==> src/rtl/vga_capture.sv <==
// vga_capture: locks to an external VGA timing source and emits one strobe per active pixel.
// Optional per-frame CRC-16-CCITT of captured pixels when VGA_CAPTURE_CRC_EN is defined.
module vga_capture #(
    parameter int unsigned H_SYNC      = 96,
    parameter int unsigned H_BP        = 48,
    parameter int unsigned H_ACTIVE    = 640,
    parameter int unsigned H_TOTAL     = 800,
    parameter int unsigned V_SYNC      = 2,
    parameter int unsigned V_BP        = 33,
    parameter int unsigned V_ACTIVE    = 480,
    parameter int unsigned V_TOTAL     = 525,
    parameter int unsigned CLK_PER_PIX = 2
) (
    input  logic        clk,
    input  logic        resetn,
    input  logic        Hsync,
    input  logic        Vsync,
    input  logic [7:0]  pixel,
    output logic        pix_valid,
    output logic [9:0]  pix_x,
    output logic [9:0]  pix_y,
    output logic [7:0]  pix_data,
    output logic        frame_start,
    output logic        locked,
    output logic        err_line,
    output logic        err_frame,
    output logic [15:0] frame_count
`ifdef VGA_CAPTURE_CRC_EN
    ,
    output logic [15:0] frame_crc,
    output logic        crc_valid
`endif
);

    localparam logic [13:0] CntMax   = '1;
    localparam int unsigned HStart   = (H_SYNC + H_BP) * CLK_PER_PIX;
    localparam int unsigned LineClks = H_TOTAL * CLK_PER_PIX;
    localparam int unsigned VStart   = V_SYNC + V_BP;

    typedef enum logic [0:0] {StSearch, StSynced} state_e;

    state_e      state_q, state_d;
    logic        hs_q, vs_q, hs_prev_q, vs_prev_q;
    logic [7:0]  pix_q;
    logic [13:0] clk_cnt_q, clk_cnt_d;
    logic [9:0]  line_cnt_q, line_cnt_d;
    logic [9:0]  x_q, x_d;
    logic        first_h_q, first_h_d;
    logic        h_edge, v_edge, synced, cnt_sat;
    logic        row_active, sample, line_bad, frame_good;
    logic [9:0]  row;

    always_ff @(posedge clk or negedge resetn) begin
        if (!resetn) begin
            hs_q      <= 1'b1;
            vs_q      <= 1'b1;
            hs_prev_q <= 1'b1;
            vs_prev_q <= 1'b1;
            pix_q     <= '0;
        end else begin
            hs_q      <= Hsync;
            vs_q      <= Vsync;
            hs_prev_q <= hs_q;
            vs_prev_q <= vs_q;
            pix_q     <= pixel;
        end
    end

    assign h_edge     = hs_prev_q & ~hs_q;
    assign v_edge     = vs_prev_q & ~vs_q;
    assign synced     = (state_q == StSynced);
    assign locked     = synced;
    assign cnt_sat    = (clk_cnt_q == CntMax);
    assign row        = line_cnt_q - 10'(VStart);
    assign row_active = (32'(line_cnt_q) >= VStart) && (32'(line_cnt_q) < VStart + V_ACTIVE);
    // x_q tracks the next column to sample, avoiding a divide by CLK_PER_PIX.
    assign sample     = synced && row_active && (32'(x_q) < H_ACTIVE) &&
                        (32'(clk_cnt_q) == HStart + 32'(x_q) * CLK_PER_PIX);
    assign line_bad   = (32'(clk_cnt_q) + 32'd1 != LineClks);
    // A coincident Hsync edge closes the last line of the frame.
    assign frame_good = (32'(line_cnt_q) + 32'(h_edge) == V_TOTAL);

    always_comb begin
        clk_cnt_d  = clk_cnt_q;
        line_cnt_d = line_cnt_q;
        x_d        = x_q;
        if (h_edge) begin
            clk_cnt_d = '0;
            x_d       = '0;
        end else begin
            if (!cnt_sat) clk_cnt_d = clk_cnt_q + 14'd1;
            if (sample) x_d = x_q + 10'd1;
        end
        if (v_edge) begin
            line_cnt_d = '0;
        end else if (h_edge) begin
            line_cnt_d = line_cnt_q + 10'd1;
        end
    end

    always_comb begin
        state_d   = state_q;
        first_h_d = first_h_q;
        unique case (state_q)
            StSearch: begin
                if (v_edge) begin
                    state_d   = StSynced;
                    first_h_d = 1'b1;
                end
            end
            StSynced: begin
                if (cnt_sat) begin
                    state_d = StSearch;
                end else if (h_edge) begin
                    first_h_d = 1'b0;
                end
            end
            default: state_d = StSearch;
        endcase
    end

    always_ff @(posedge clk or negedge resetn) begin
        if (!resetn) begin
            state_q     <= StSearch;
            first_h_q   <= 1'b0;
            clk_cnt_q   <= '0;
            line_cnt_q  <= '0;
            x_q         <= '0;
            pix_valid   <= 1'b0;
            pix_x       <= '0;
            pix_y       <= '0;
            pix_data    <= '0;
            frame_start <= 1'b0;
            err_line    <= 1'b0;
            err_frame   <= 1'b0;
            frame_count <= '0;
        end else begin
            state_q     <= state_d;
            first_h_q   <= first_h_d;
            clk_cnt_q   <= clk_cnt_d;
            line_cnt_q  <= line_cnt_d;
            x_q         <= x_d;
            pix_valid   <= sample;
            if (sample) begin
                pix_x    <= x_q;
                pix_y    <= row;
                pix_data <= pix_q;
            end
            frame_start <= v_edge;
            err_line    <= synced && h_edge && !first_h_q && line_bad;
            err_frame   <= synced && v_edge && !frame_good;
            if (synced && v_edge && frame_good) frame_count <= frame_count + 16'd1;
        end
    end

`ifdef VGA_CAPTURE_CRC_EN
    logic [15:0] crc_acc_q;

    function automatic logic [15:0] crc_byte(input logic [15:0] crc, input logic [7:0] d);
        logic [15:0] c;
        c = crc;
        for (int i = 7; i >= 0; i--) begin
            c = (c[15] ^ d[i]) ? ((c << 1) ^ 16'h1021) : (c << 1);
        end
        return c;
    endfunction

    always_ff @(posedge clk or negedge resetn) begin
        if (!resetn) begin
            crc_acc_q <= 16'hFFFF;
            frame_crc <= '0;
            crc_valid <= 1'b0;
        end else begin
            crc_valid <= synced && v_edge;
            if (synced && v_edge) frame_crc <= crc_acc_q;
            if (v_edge) begin
                crc_acc_q <= 16'hFFFF;
            end else if (pix_valid) begin
                crc_acc_q <= crc_byte(crc_acc_q, pix_data);
            end
        end
    end
`endif

endmodule

==> config.mk <==
export PLATFORM = ihp-sg13g2
export DESIGN_NAME = vga_capture
export DESIGN_NICKNAME = d
export VERILOG_FILES = /design/src/rtl/vga_capture.sv
export SDC_FILE = /design/constraint.sdc
export NUM_CORES = 1
export LEC_CHECK = 0
export ABC_AREA = 1
export BUFFER_PORTS_ARGS = -buffer_cell sg13g2_buf_1
export CORE_ASPECT_RATIO = 0.9
export CORE_UTILIZATION = 35
export CTS_CLUSTER_SIZE = 4
export DETAILED_ROUTE_END_ITERATION = 7
export PLACE_DENSITY = 0.63
export SETUP_SLACK_MARGIN = 0.05
export SYNTH_ARGS = -nofsm -noshare
export SYNTH_HDL_FRONTEND = slang
export SYNTH_SLANG_ARGS = --single-unit
==> constraint.sdc <==
create_clock -name clk -period 2.7 [get_ports clk]
set_clock_uncertainty 0.15 [all_clocks]
set_input_delay 0.135 -clock clk [delete_from_list [all_inputs] [get_ports clk]]
set_output_delay 0.135 -clock clk [all_outputs]
set_load 0.05 [all_outputs]
==> impl_metrics.toml, run 1 <==
[status]
status = "finished with violations"
violations = "max-fanout violations"

[yosys]
ys_ff_latch = 96
synth_area_leader_cell = "dfrbpq_1"
ys_types = 29
syn-num-nets = 507
synth_area_um2 = 8420
synth_top_area_share = 0.558
ys_top_cells_by_area = "dfrbpq_1 56%, nand2_1 6.8%, xnor2_1 5.2%"
netlist_instances = 495
avgSynthCellArea_um2 = 17.0
ys_warn_count = 1
synth_seq_area_share = 0.558

[floorplan]
core_um2 = 23400
core.rowCount = 38
die_w_um = 199
die_h_um = 182
start_util = 0.359
dieArea_um2 = 36200
io_pins = 61
n_tap_cell = 0

[place]
place_hpwl_um = 10500
placed_cells = 568
gp_congestion = 0.458
placed_area_um2 = 8750
port_buffers = 60

[worst_setup_path]
r2r-end = "pix_data[7]"
reg2reg_from = "x_q[4]"
r2r_cells = 9
endpoint_kind = "flop"
arrival_ps = 2130
critical_path.max_fanout = 7
reg2reg_slack_ps = 580
cp-start-kind = "flop"
required_ps = 2710
critPathKind = "reg2reg"

[cts]
cts_hold_buf = 10
cts_buffers = 17
cts_buffer_depth = 2
root_buffer = "buf_8"
path_clk_slew_ps = 30
cts.repair.resized = 0
htree_num_levels = 4
cts_setup_buffers = 0
cts_sinks = 96
cts_tree = "built"
insertion_delay_ps = 290

[min_path]
hold_path_class = "in2async"

[power_and_ir_drop]
p_clk_frac = 0.370
power_frac_seq = 0.580
p_switching_uw = 537
leakage_nw = 908
p_int_mw = 2.95
comb_power_share = 0.050
powerDensity_nw_per_um2 = 360
ir_worst_vdd_mv = 7.69
power_switching_share = 0.154

[job]
max-cap-violations = 0

[drt]
drc_errors = 0
route.metal3.wl_um = 6170
metal4_length_um = 195
drt_iter0_drc = 147
maxUsedRoutingLayer = "Metal4"
firstDrtPassIters = 4
route.vias.total = 3427
viasPerCell = 5.76
antenna_left = 0
routed_wl_um = 13400
wl_metal2_um = 7060
routedWlPerCell_um = 22.6

[cells_and_area]
layout-drive-gt1-share = 0.0739
fin_area_um2 = 9670
final_cells = 595
final_nets = 609
area_growth_pct = 14.8
final_cell_mix = "96 x dfrbpq_1, 96 x buf_1, 79 x nand2_1"
antenna_cells = 0

[global_routing]
grt_pass1_wl_um = 21900
grt_max_degree = 17
antenna_found_initial = 0
grt_usage = 0.0516
overflow = 0
grt_pass1_vias = 3632

[sta]
drv_fanout = 1
finalHoldViolCount = 0
rsz0062_at_grt = "no"
final_max_slew_viol_count = 0
period_needed_ps = 2120
maxClockFrequency_mhz = 472
finalSetupTns_ps = 0
fin_crit_sh = 0.785
finalSetupViolCount = 0
relSlewSlack = 0.864
tightest_slew_ps = 342
timing.hold.ws_ps = 40.7
[cell type report]
| class | instances | area [um2] |
|---|---|---|
| repair buffers | 107 | 869 |
| inverters | 62 | 341 |
| clock buffers | 17 | 749 |
| flip-flops and latches | 96 | 4700 |
| fillers | 1461 | 13800 |
| multi-input cells | 313 | 3000 |
[cell families (layout without fill, tap and decap cells)]
family / after synthesis / count (layout) / share of synthesized area
AO/OA/AOI/OAI: 65 / 65 / 0.0776
AND/OR/NAND/NOR: 210 / 210 / 0.213
XOR/XNOR: 38 / 38 / 0.0655
buffers and inverters: 86 / 186 / 0.0851
flip-flops: 96 / 96 / 0.558
[flip-flops by register name, indices dropped and copies added (netlist names)]
signal       count
clk_cnt_q       14
err_frame        1
err_line         1
first_h_q        1
frame_count     16
frame_start      1
hs_prev_q        1
hs_q             1
line_cnt_q      10
locked           1
pix_data         8
pix_q            8
pix_valid        1
pix_x           10
pix_y           10
vs_prev_q        1
vs_q             1
x_q             10
[per-layer routing]
metal   global-route usage  vias up
Metal1                   -     1869
Metal4            0.000970        0
Metal2               0.125     1524
Metal3              0.0847       34
Metal5                   0        -
[power groups by stage]
stage / Clock [mW] / Combinational [mW] / Sequential (mW)
after CTS: 1.32 / 0.176 / 2.02
final: 1.29 / 0.174 / 2.02
after global routing: 1.37 / 0.195 / 2.03
after floorplan: 0 / 0.118 / 2.03
after global placement: 0 / 0.166 / 2.04
after detailed placement: 0 / 0.166 / 2.04
[critical path, cell delays in order, from the launching register on]
cell and delay [ps]:
dfrbpq_1 250, nand3_1 280, xnor2_1 210, xnor2_1 130, o21ai_1 60, nor3_1 120, nand4_1 320, buf_1 200
buf_1 150, o21ai_1 110
[synth_stat cells]
| library cell | instances |
|---|---|
| xor2_1 | 8 |
| nand2_2 | 5 |
| inv_1 | 60 |
| dfrbpq_1 | 96 |
| nor2b_1 | 8 |
| nor4_2 | 1 |
| nand3_1 | 25 |
| nand3b_1 | 1 |
| buf_1 | 4 |
| buf_2 | 7 |
| nor3_1 | 23 |
| inv_2 | 2 |
| nor4_1 | 6 |
| nand4_1 | 12 |
| buf_4 | 5 |
| buf_8 | 7 |
| buf_16 | 1 |
| and2_1 | 1 |
| nand2b_1 | 3 |
| nor2_2 | 2 |
| nand2_1 | 79 |
| nor2_1 | 38 |
| a21o_1 | 1 |
| nor3_2 | 6 |
| o21ai_1 | 37 |
| a21oi_1 | 16 |
| xnor2_1 | 30 |
| a221oi_1 | 1 |
| a21oi_2 | 10 |
[stage by stage]
| step | power (mW) | utilization | setup WS (ps) |
|---|---|---|---|
| 6_report | 3.48 | 0.412 | 579 |
| 5_1_grt | 3.59 | 0.412 | 393 |
| 4_1_cts | 3.52 | 0.412 | 577 |
| 3_5_place_dp | 2.21 | 0.373 | 590 |
| 3_3_place_gp | 2.20 | 0.373 | 689 |
| 2_1_floorplan | 2.15 | - | 1090 |
[worst max path at each step]
stage	slack [ps]	startpoint	to
2_1_floorplan	1090	frame_count[0]	frame_count[14]
5_1_grt	390	x_q[4]	pix_data[1]
6_report	580	x_q[4]	pix_data[7]
3_3_place_gp	690	x_q[4]	pix_data[3]
3_5_place_dp	590	x_q[4]	pix_data[7]
4_1_cts	580	x_q[4]	pix_data[5]
Note: power is estimated with default switching activity, not from simulation.
==> inputs of run 2 (changes only) <==
Settings changed: PLACE_DENSITY 0.63 to 0.65.
Clock period 2.7 ns to 1.83 ns, I/O delays scaled along.
==> run 2 against run 1 <==
  * The flow still finishes with violations (max-fanout violations)
  * Wire length increased by 4.6%
  * Via count increased by 3.0%
  * Sequential share of layout area decreased by 1.2 points
  * Sequential cell count unchanged
==> impl_metrics.toml, run 2 (synthesized netlist as in run 1, its figures left out) <==
[status]
violations = "max-fanout violations"
status = "finished with violations"

[worst_setup_path]
required_ps = 1840
cp-start-kind = "flop"
endpoint_kind = "flop"
r2r_cells = 10
critical_path.max_fanout = 8
critPathKind = "reg2reg"
arrival_ps = 1700

[floorplan]
die_h_um = 182
dieArea_um2 = 36200
die_w_um = 199
core_um2 = 23400
n_tap_cell = 0
core.rowCount = 38
io_pins = 61
start_util = 0.359

[global_routing]
grt_max_degree = 17
grt_usage = 0.0540
grt_pass1_wl_um = 22900
grt_pass1_vias = 3711
overflow = 0
antenna_found_initial = 0

[drt]
routedWlPerCell_um = 22.7
viasPerCell = 5.71
routed_wl_um = 14000
drc_errors = 0
firstDrtPassIters = 4
drt_iter0_drc = 194
route.vias.total = 3529
antenna_left = 0

[cts]
cts_tree = "built"
cts_sinks = 96
path_clk_slew_ps = 30
cts_buffers = 17
insertion_delay_ps = 300
cts_buffer_depth = 2
htree_num_levels = 4
root_buffer = "buf_8"

[sta]
finalHoldViolCount = 0
fin_crit_sh = 0.921
period_needed_ps = 1690
drv_fanout = 1
relSlewSlack = 0.882
tightest_slew_ps = 296
rsz0062_at_grt = "no"
maxClockFrequency_mhz = 593
finalSetupViolCount = 0
finalSetupTns_ps = 0
final_max_slew_viol_count = 0

[cells_and_area]
final_common_cell = "buf_1"
utilization = 0.424
largest_register_ffs = 16
final_nets = 632
top_register = "frame_count"
final_cell_mix = "109 x buf_1, 90 x dfrbpq_1, 78 x nand2_1"
top_regs = "frame_count: 16 flops, clk_cnt_q: 14 flops"
antenna_cells = 0
layout-drive-gt1-share = 0.110
area_growth_pct = 18.0

[job]
max-cap-violations = 0

[place]
port_buffers = 60
gp_congestion = 0.453
place_hpwl_um = 10800

[power_and_ir_drop]
powerDensity_nw_per_um2 = 519
ir_worst_vdd_mv = 8.85
leakage_nw = 899

[min_path]
hold_path_class = "in2async"
==> run 2: changes by cell type in the layout (fill, tap and decap cells not counted), sizes merged <==
| cell | before | now |
|---|---|---|
| buf | 114 | 137 |
==> run 2: layer usage <==
metal	vias up	GRT usage	routed length, um
Metal1	1927	-	-
Metal2	1541	0.133	7550
Metal3	61	0.0870	6150
Metal4	0	0.000607	345
Metal5	-	0	0
==> run 2: where the power goes <==
part	switching, mW	internal, mW
Clock	0.592	1.31
Sequential	0.0463	2.93
Combinational	0.160	0.117
Total	0.799	4.36
==> run 2: area by class of cell <==
type	count	area, um2
clock buffer	17	749
inverter	62	347
timing repair buffer	130	1100
multi-input combinational	313	3040
sequential	96	4710
fill	1415	13500
==> run 2: path summary, 6_finish.rpt <==
| kind | startpoint | endpoint | slack, ps |
|---|---|---|---|
| max | x_q[5] | pix_x[1] | 140 |
| min reg2reg | vs_q | vs_prev_q | 50 |
| min in group clk | vs_q | vs_prev_q | 50 |
| max reg2reg | x_q[5] | pix_x[1] | 140 |
| max in group asynchronous | resetn | pix_q[1] | 990 |
| min | resetn | pix_valid | 3 |
==> run 2: critical path, stage by stage, from the launching register on <==
cell and delay, ps:
dfrbpq_2 220, nand3_1 140, xnor2_1 180, xnor2_1 130, o21ai_1 80, nor3_2 90
nand4_1 140, buf_8 120, buf_2 110, buf_4 110, o21ai_1 80
==> run 2: what timing repair did <==
action,in CTS,in global routing
endpoints found under the setup margin,1,55
endpoints found under the hold margin,10,0
setup buffers,0,17
hold buffers,10,0
pin swaps,0,17
gates resized for setup,1,19
==> run 2: stage by stage <==
| stage | cell area [um2] | std cells | power (mW) | hold slack (ps) | worst slack [ps] |
|---|---|---|---|---|---|
| floorplan | 8420 | 495 | 3.17 | -26.3 | 221 |
| global placement | 8830 | 574 | 3.25 | 26.2 | 110 |
| detailed placement | 8830 | 574 | 3.26 | 25.6 | 43.6 |
| CTS | 9750 | 601 | 5.20 | 20.3 | 67.4 |
| global route | 9940 | 618 | 5.32 | 23.9 | 32.2 |
| finish | 9940 | 618 | 5.16 | 3.04 | 144 |
==> inputs of run 3 (changes only) <==
Settings changed: HOLD_SLACK_MARGIN set to 0.06, PLACE_DENSITY 0.65 to 0.66, RECOVER_POWER set to 50.
==> run 3 against run 2 <==
  * The run still ends with max-fanout violations unresolved
  * Largest cell class unchanged
  * Critical path depth is 1 higher
  * Clock-buffer cell count stayed put
  * Non-clock buffer count is 7 higher
  * Wire length is 1.8% higher
  * Register-to-register slack better by 20 ps
  * Cell count is 1.1% higher
  * Clock power hardly changed
  * Via count is 1.7% higher
  * Worst setup slack better by 18 ps
  * Die area stayed put
==> impl_metrics.toml, run 3 (synthesized netlist as in run 1, its figures left out) <==
[place]
place_hpwl_um = 10800
port_buffers = 60
placed_area_um2 = 8860
gp_congestion = 0.447

[cts]
cts_sinks = 96
htree_num_levels = 4
cts_buffer_depth = 2
cts_tree = "built"
root_buffer = "buf_8"
path_clk_slew_ps = 30
cts_buffers = 17
insertion_delay_ps = 300

[worst_setup_path]
r2r_cells = 11
critPathKind = "reg2reg"
crit_top_cell = "buf_2"
reg2reg_slack_ps = 160
r2r-end = "pix_y[7]"
cp_cell_sequence = "nand3_1 -> buf_2 -> nand3_1 -> and2_1 -> o21ai_1 -> nand4_1 -> buf_2 -> buf_4 -> buf_2 -> buf_4 -> o21ai_1"
required_ps = 1840
reg2reg_from = "x_q[4]"
crit_slowest_cell = "dfrbpq_2"
cp.depth = 11
crit_buf_inv = 5
cp-start-kind = "flop"
endpoint_kind = "flop"
critical_path.max_fanout = 8
cpLargestDelayFamily = "buffers and inverters"
cp_slowest_stage_delay_ps = 220
arrival_ps = 1680

[min_path]
holdPathStages = 2
hold_start = "pixel[2]"
hold_path_class = "in2reg"
min_delay_worst_endpoint = "pix_q[2]"

[power_and_ir_drop]
leakage_nw = 893
p_total_mw = 5.19
ir_worst_vdd_mv = 18.0
powerDensity_nw_per_um2 = 514

[global_routing]
grt_max_degree = 17
grt_usage = 0.0538
overflow = 0
grt_pass1_wl_um = 23000
antenna_found_initial = 0
grt_pass1_vias = 3748

[drt]
drt_iter0_drc = 173
wl_metal2_um = 7790
drc_errors = 0
route.metal3.wl_um = 6150
viasPerCell = 5.74
routed_wl_um = 14300
route.vias.total = 3590
metal4_length_um = 359
firstDrtPassIters = 6
routedWlPerCell_um = 22.9
antenna_left = 0

[cells_and_area]
top_register = "frame_count"
fin_area_um2 = 10100
final_cell_mix = "105 x buf_1, 91 x dfrbpq_1, 77 x nand2_1"
antenna_cells = 0
top_regs = "frame_count: 16 flops, clk_cnt_q: 14 flops"
largest_register_ffs = 16
final_nets = 639
layout-drive-gt1-share = 0.114
area_growth_pct = 19.8
final_common_cell = "buf_1"

[sta]
fin_crit_sh = 0.912
relSlewSlack = 0.889
tightest_slew_ps = 279
drv_fanout = 1
finalHoldViolCount = 0
final_max_slew_viol_count = 0
maxClockFrequency_mhz = 599
period_needed_ps = 1670
finalSetupViolCount = 0
rsz0062_at_grt = "yes"

[floorplan]
core_um2 = 23400
start_util = 0.359
dieArea_um2 = 36200
io_pins = 61
die_w_um = 199
core.rowCount = 38
n_tap_cell = 0
die_h_um = 182

[job]
max-cap-violations = 0

[status]
violations = "max-fanout violations"
status = "finished with violations"
run 3: repair_timing:
item / 4_1_cts / 5_1_grt
resized for setup: 1 / 31
setup endpoints to repair: 19 / 46
cloned: 0 / 0
pin swaps: 1 / 10
setup buffers: 3 / 9
hold buffers: 13 / 3
endpoints found under the hold margin: 13 / 3
run 3: cell type report:
type | instances | area, um2
flip-flops and latches | 96 | 4710
multi-input cells | 313 | 3030
clock buffers | 17 | 749
fillers | 1417 | 13400
repair buffers | 137 | 1250
inverters | 62 | 345
run 3: power breakdown:
| group | internal, mW | switching [mW] |
|---|---|---|
| sequential | 2.93 | 0.0476 |
| clock | 1.31 | 0.603 |
| combinational | 0.127 | 0.167 |
run 3: worst max path at each step:
stage              startpoint               to  slack (ps)
2_1_floorplan  frame_count[0]  frame_count[14]         220
3_3_place_gp           x_q[4]      pix_data[7]          90
3_5_place_dp           x_q[4]         pix_y[7]         -30
4_1_cts                x_q[4]         pix_y[7]          60
5_1_grt         line_cnt_q[2]           x_q[4]          40
6_report               x_q[4]         pix_y[7]         160
run 3: stage by stage:
| step | setup TNS, ps | instances | setup slack (ps) | hold WS, ps | utilization |
|---|---|---|---|---|---|
| detailed placement | -83.8 | 580 | -34.0 | 26.6 | 0.378 |
| global placement | 0 | 579 | 94.1 | 26.3 | 0.378 |
| CTS | 0 | 613 | 58.4 | 75.0 | 0.420 |
| floorplan | 0 | 495 | 221 | -26.3 | - |
| global route | 0 | 625 | 38.0 | 60.0 | 0.430 |
| finish | 0 | 625 | 161 | 100 | 0.430 |
run 3: metal layers:
layer   vias to the layer above  GRT usage  share of wire
Metal5                        -          0              0
Metal1                     1935          -              -
Metal2                     1595      0.135           0.54
Metal3                       60     0.0850           0.43
Metal4                        0          0          0.025
run 3: worst reg2reg max path: cells and delay by family, from the launching register on:
family / cells / stage delay, ps
DFF: 1 / 220
buffers and inverters: 5 / 510
and+or+nand+nor: 4 / 460
AOI/OAI and AO/OA: 2 / 210
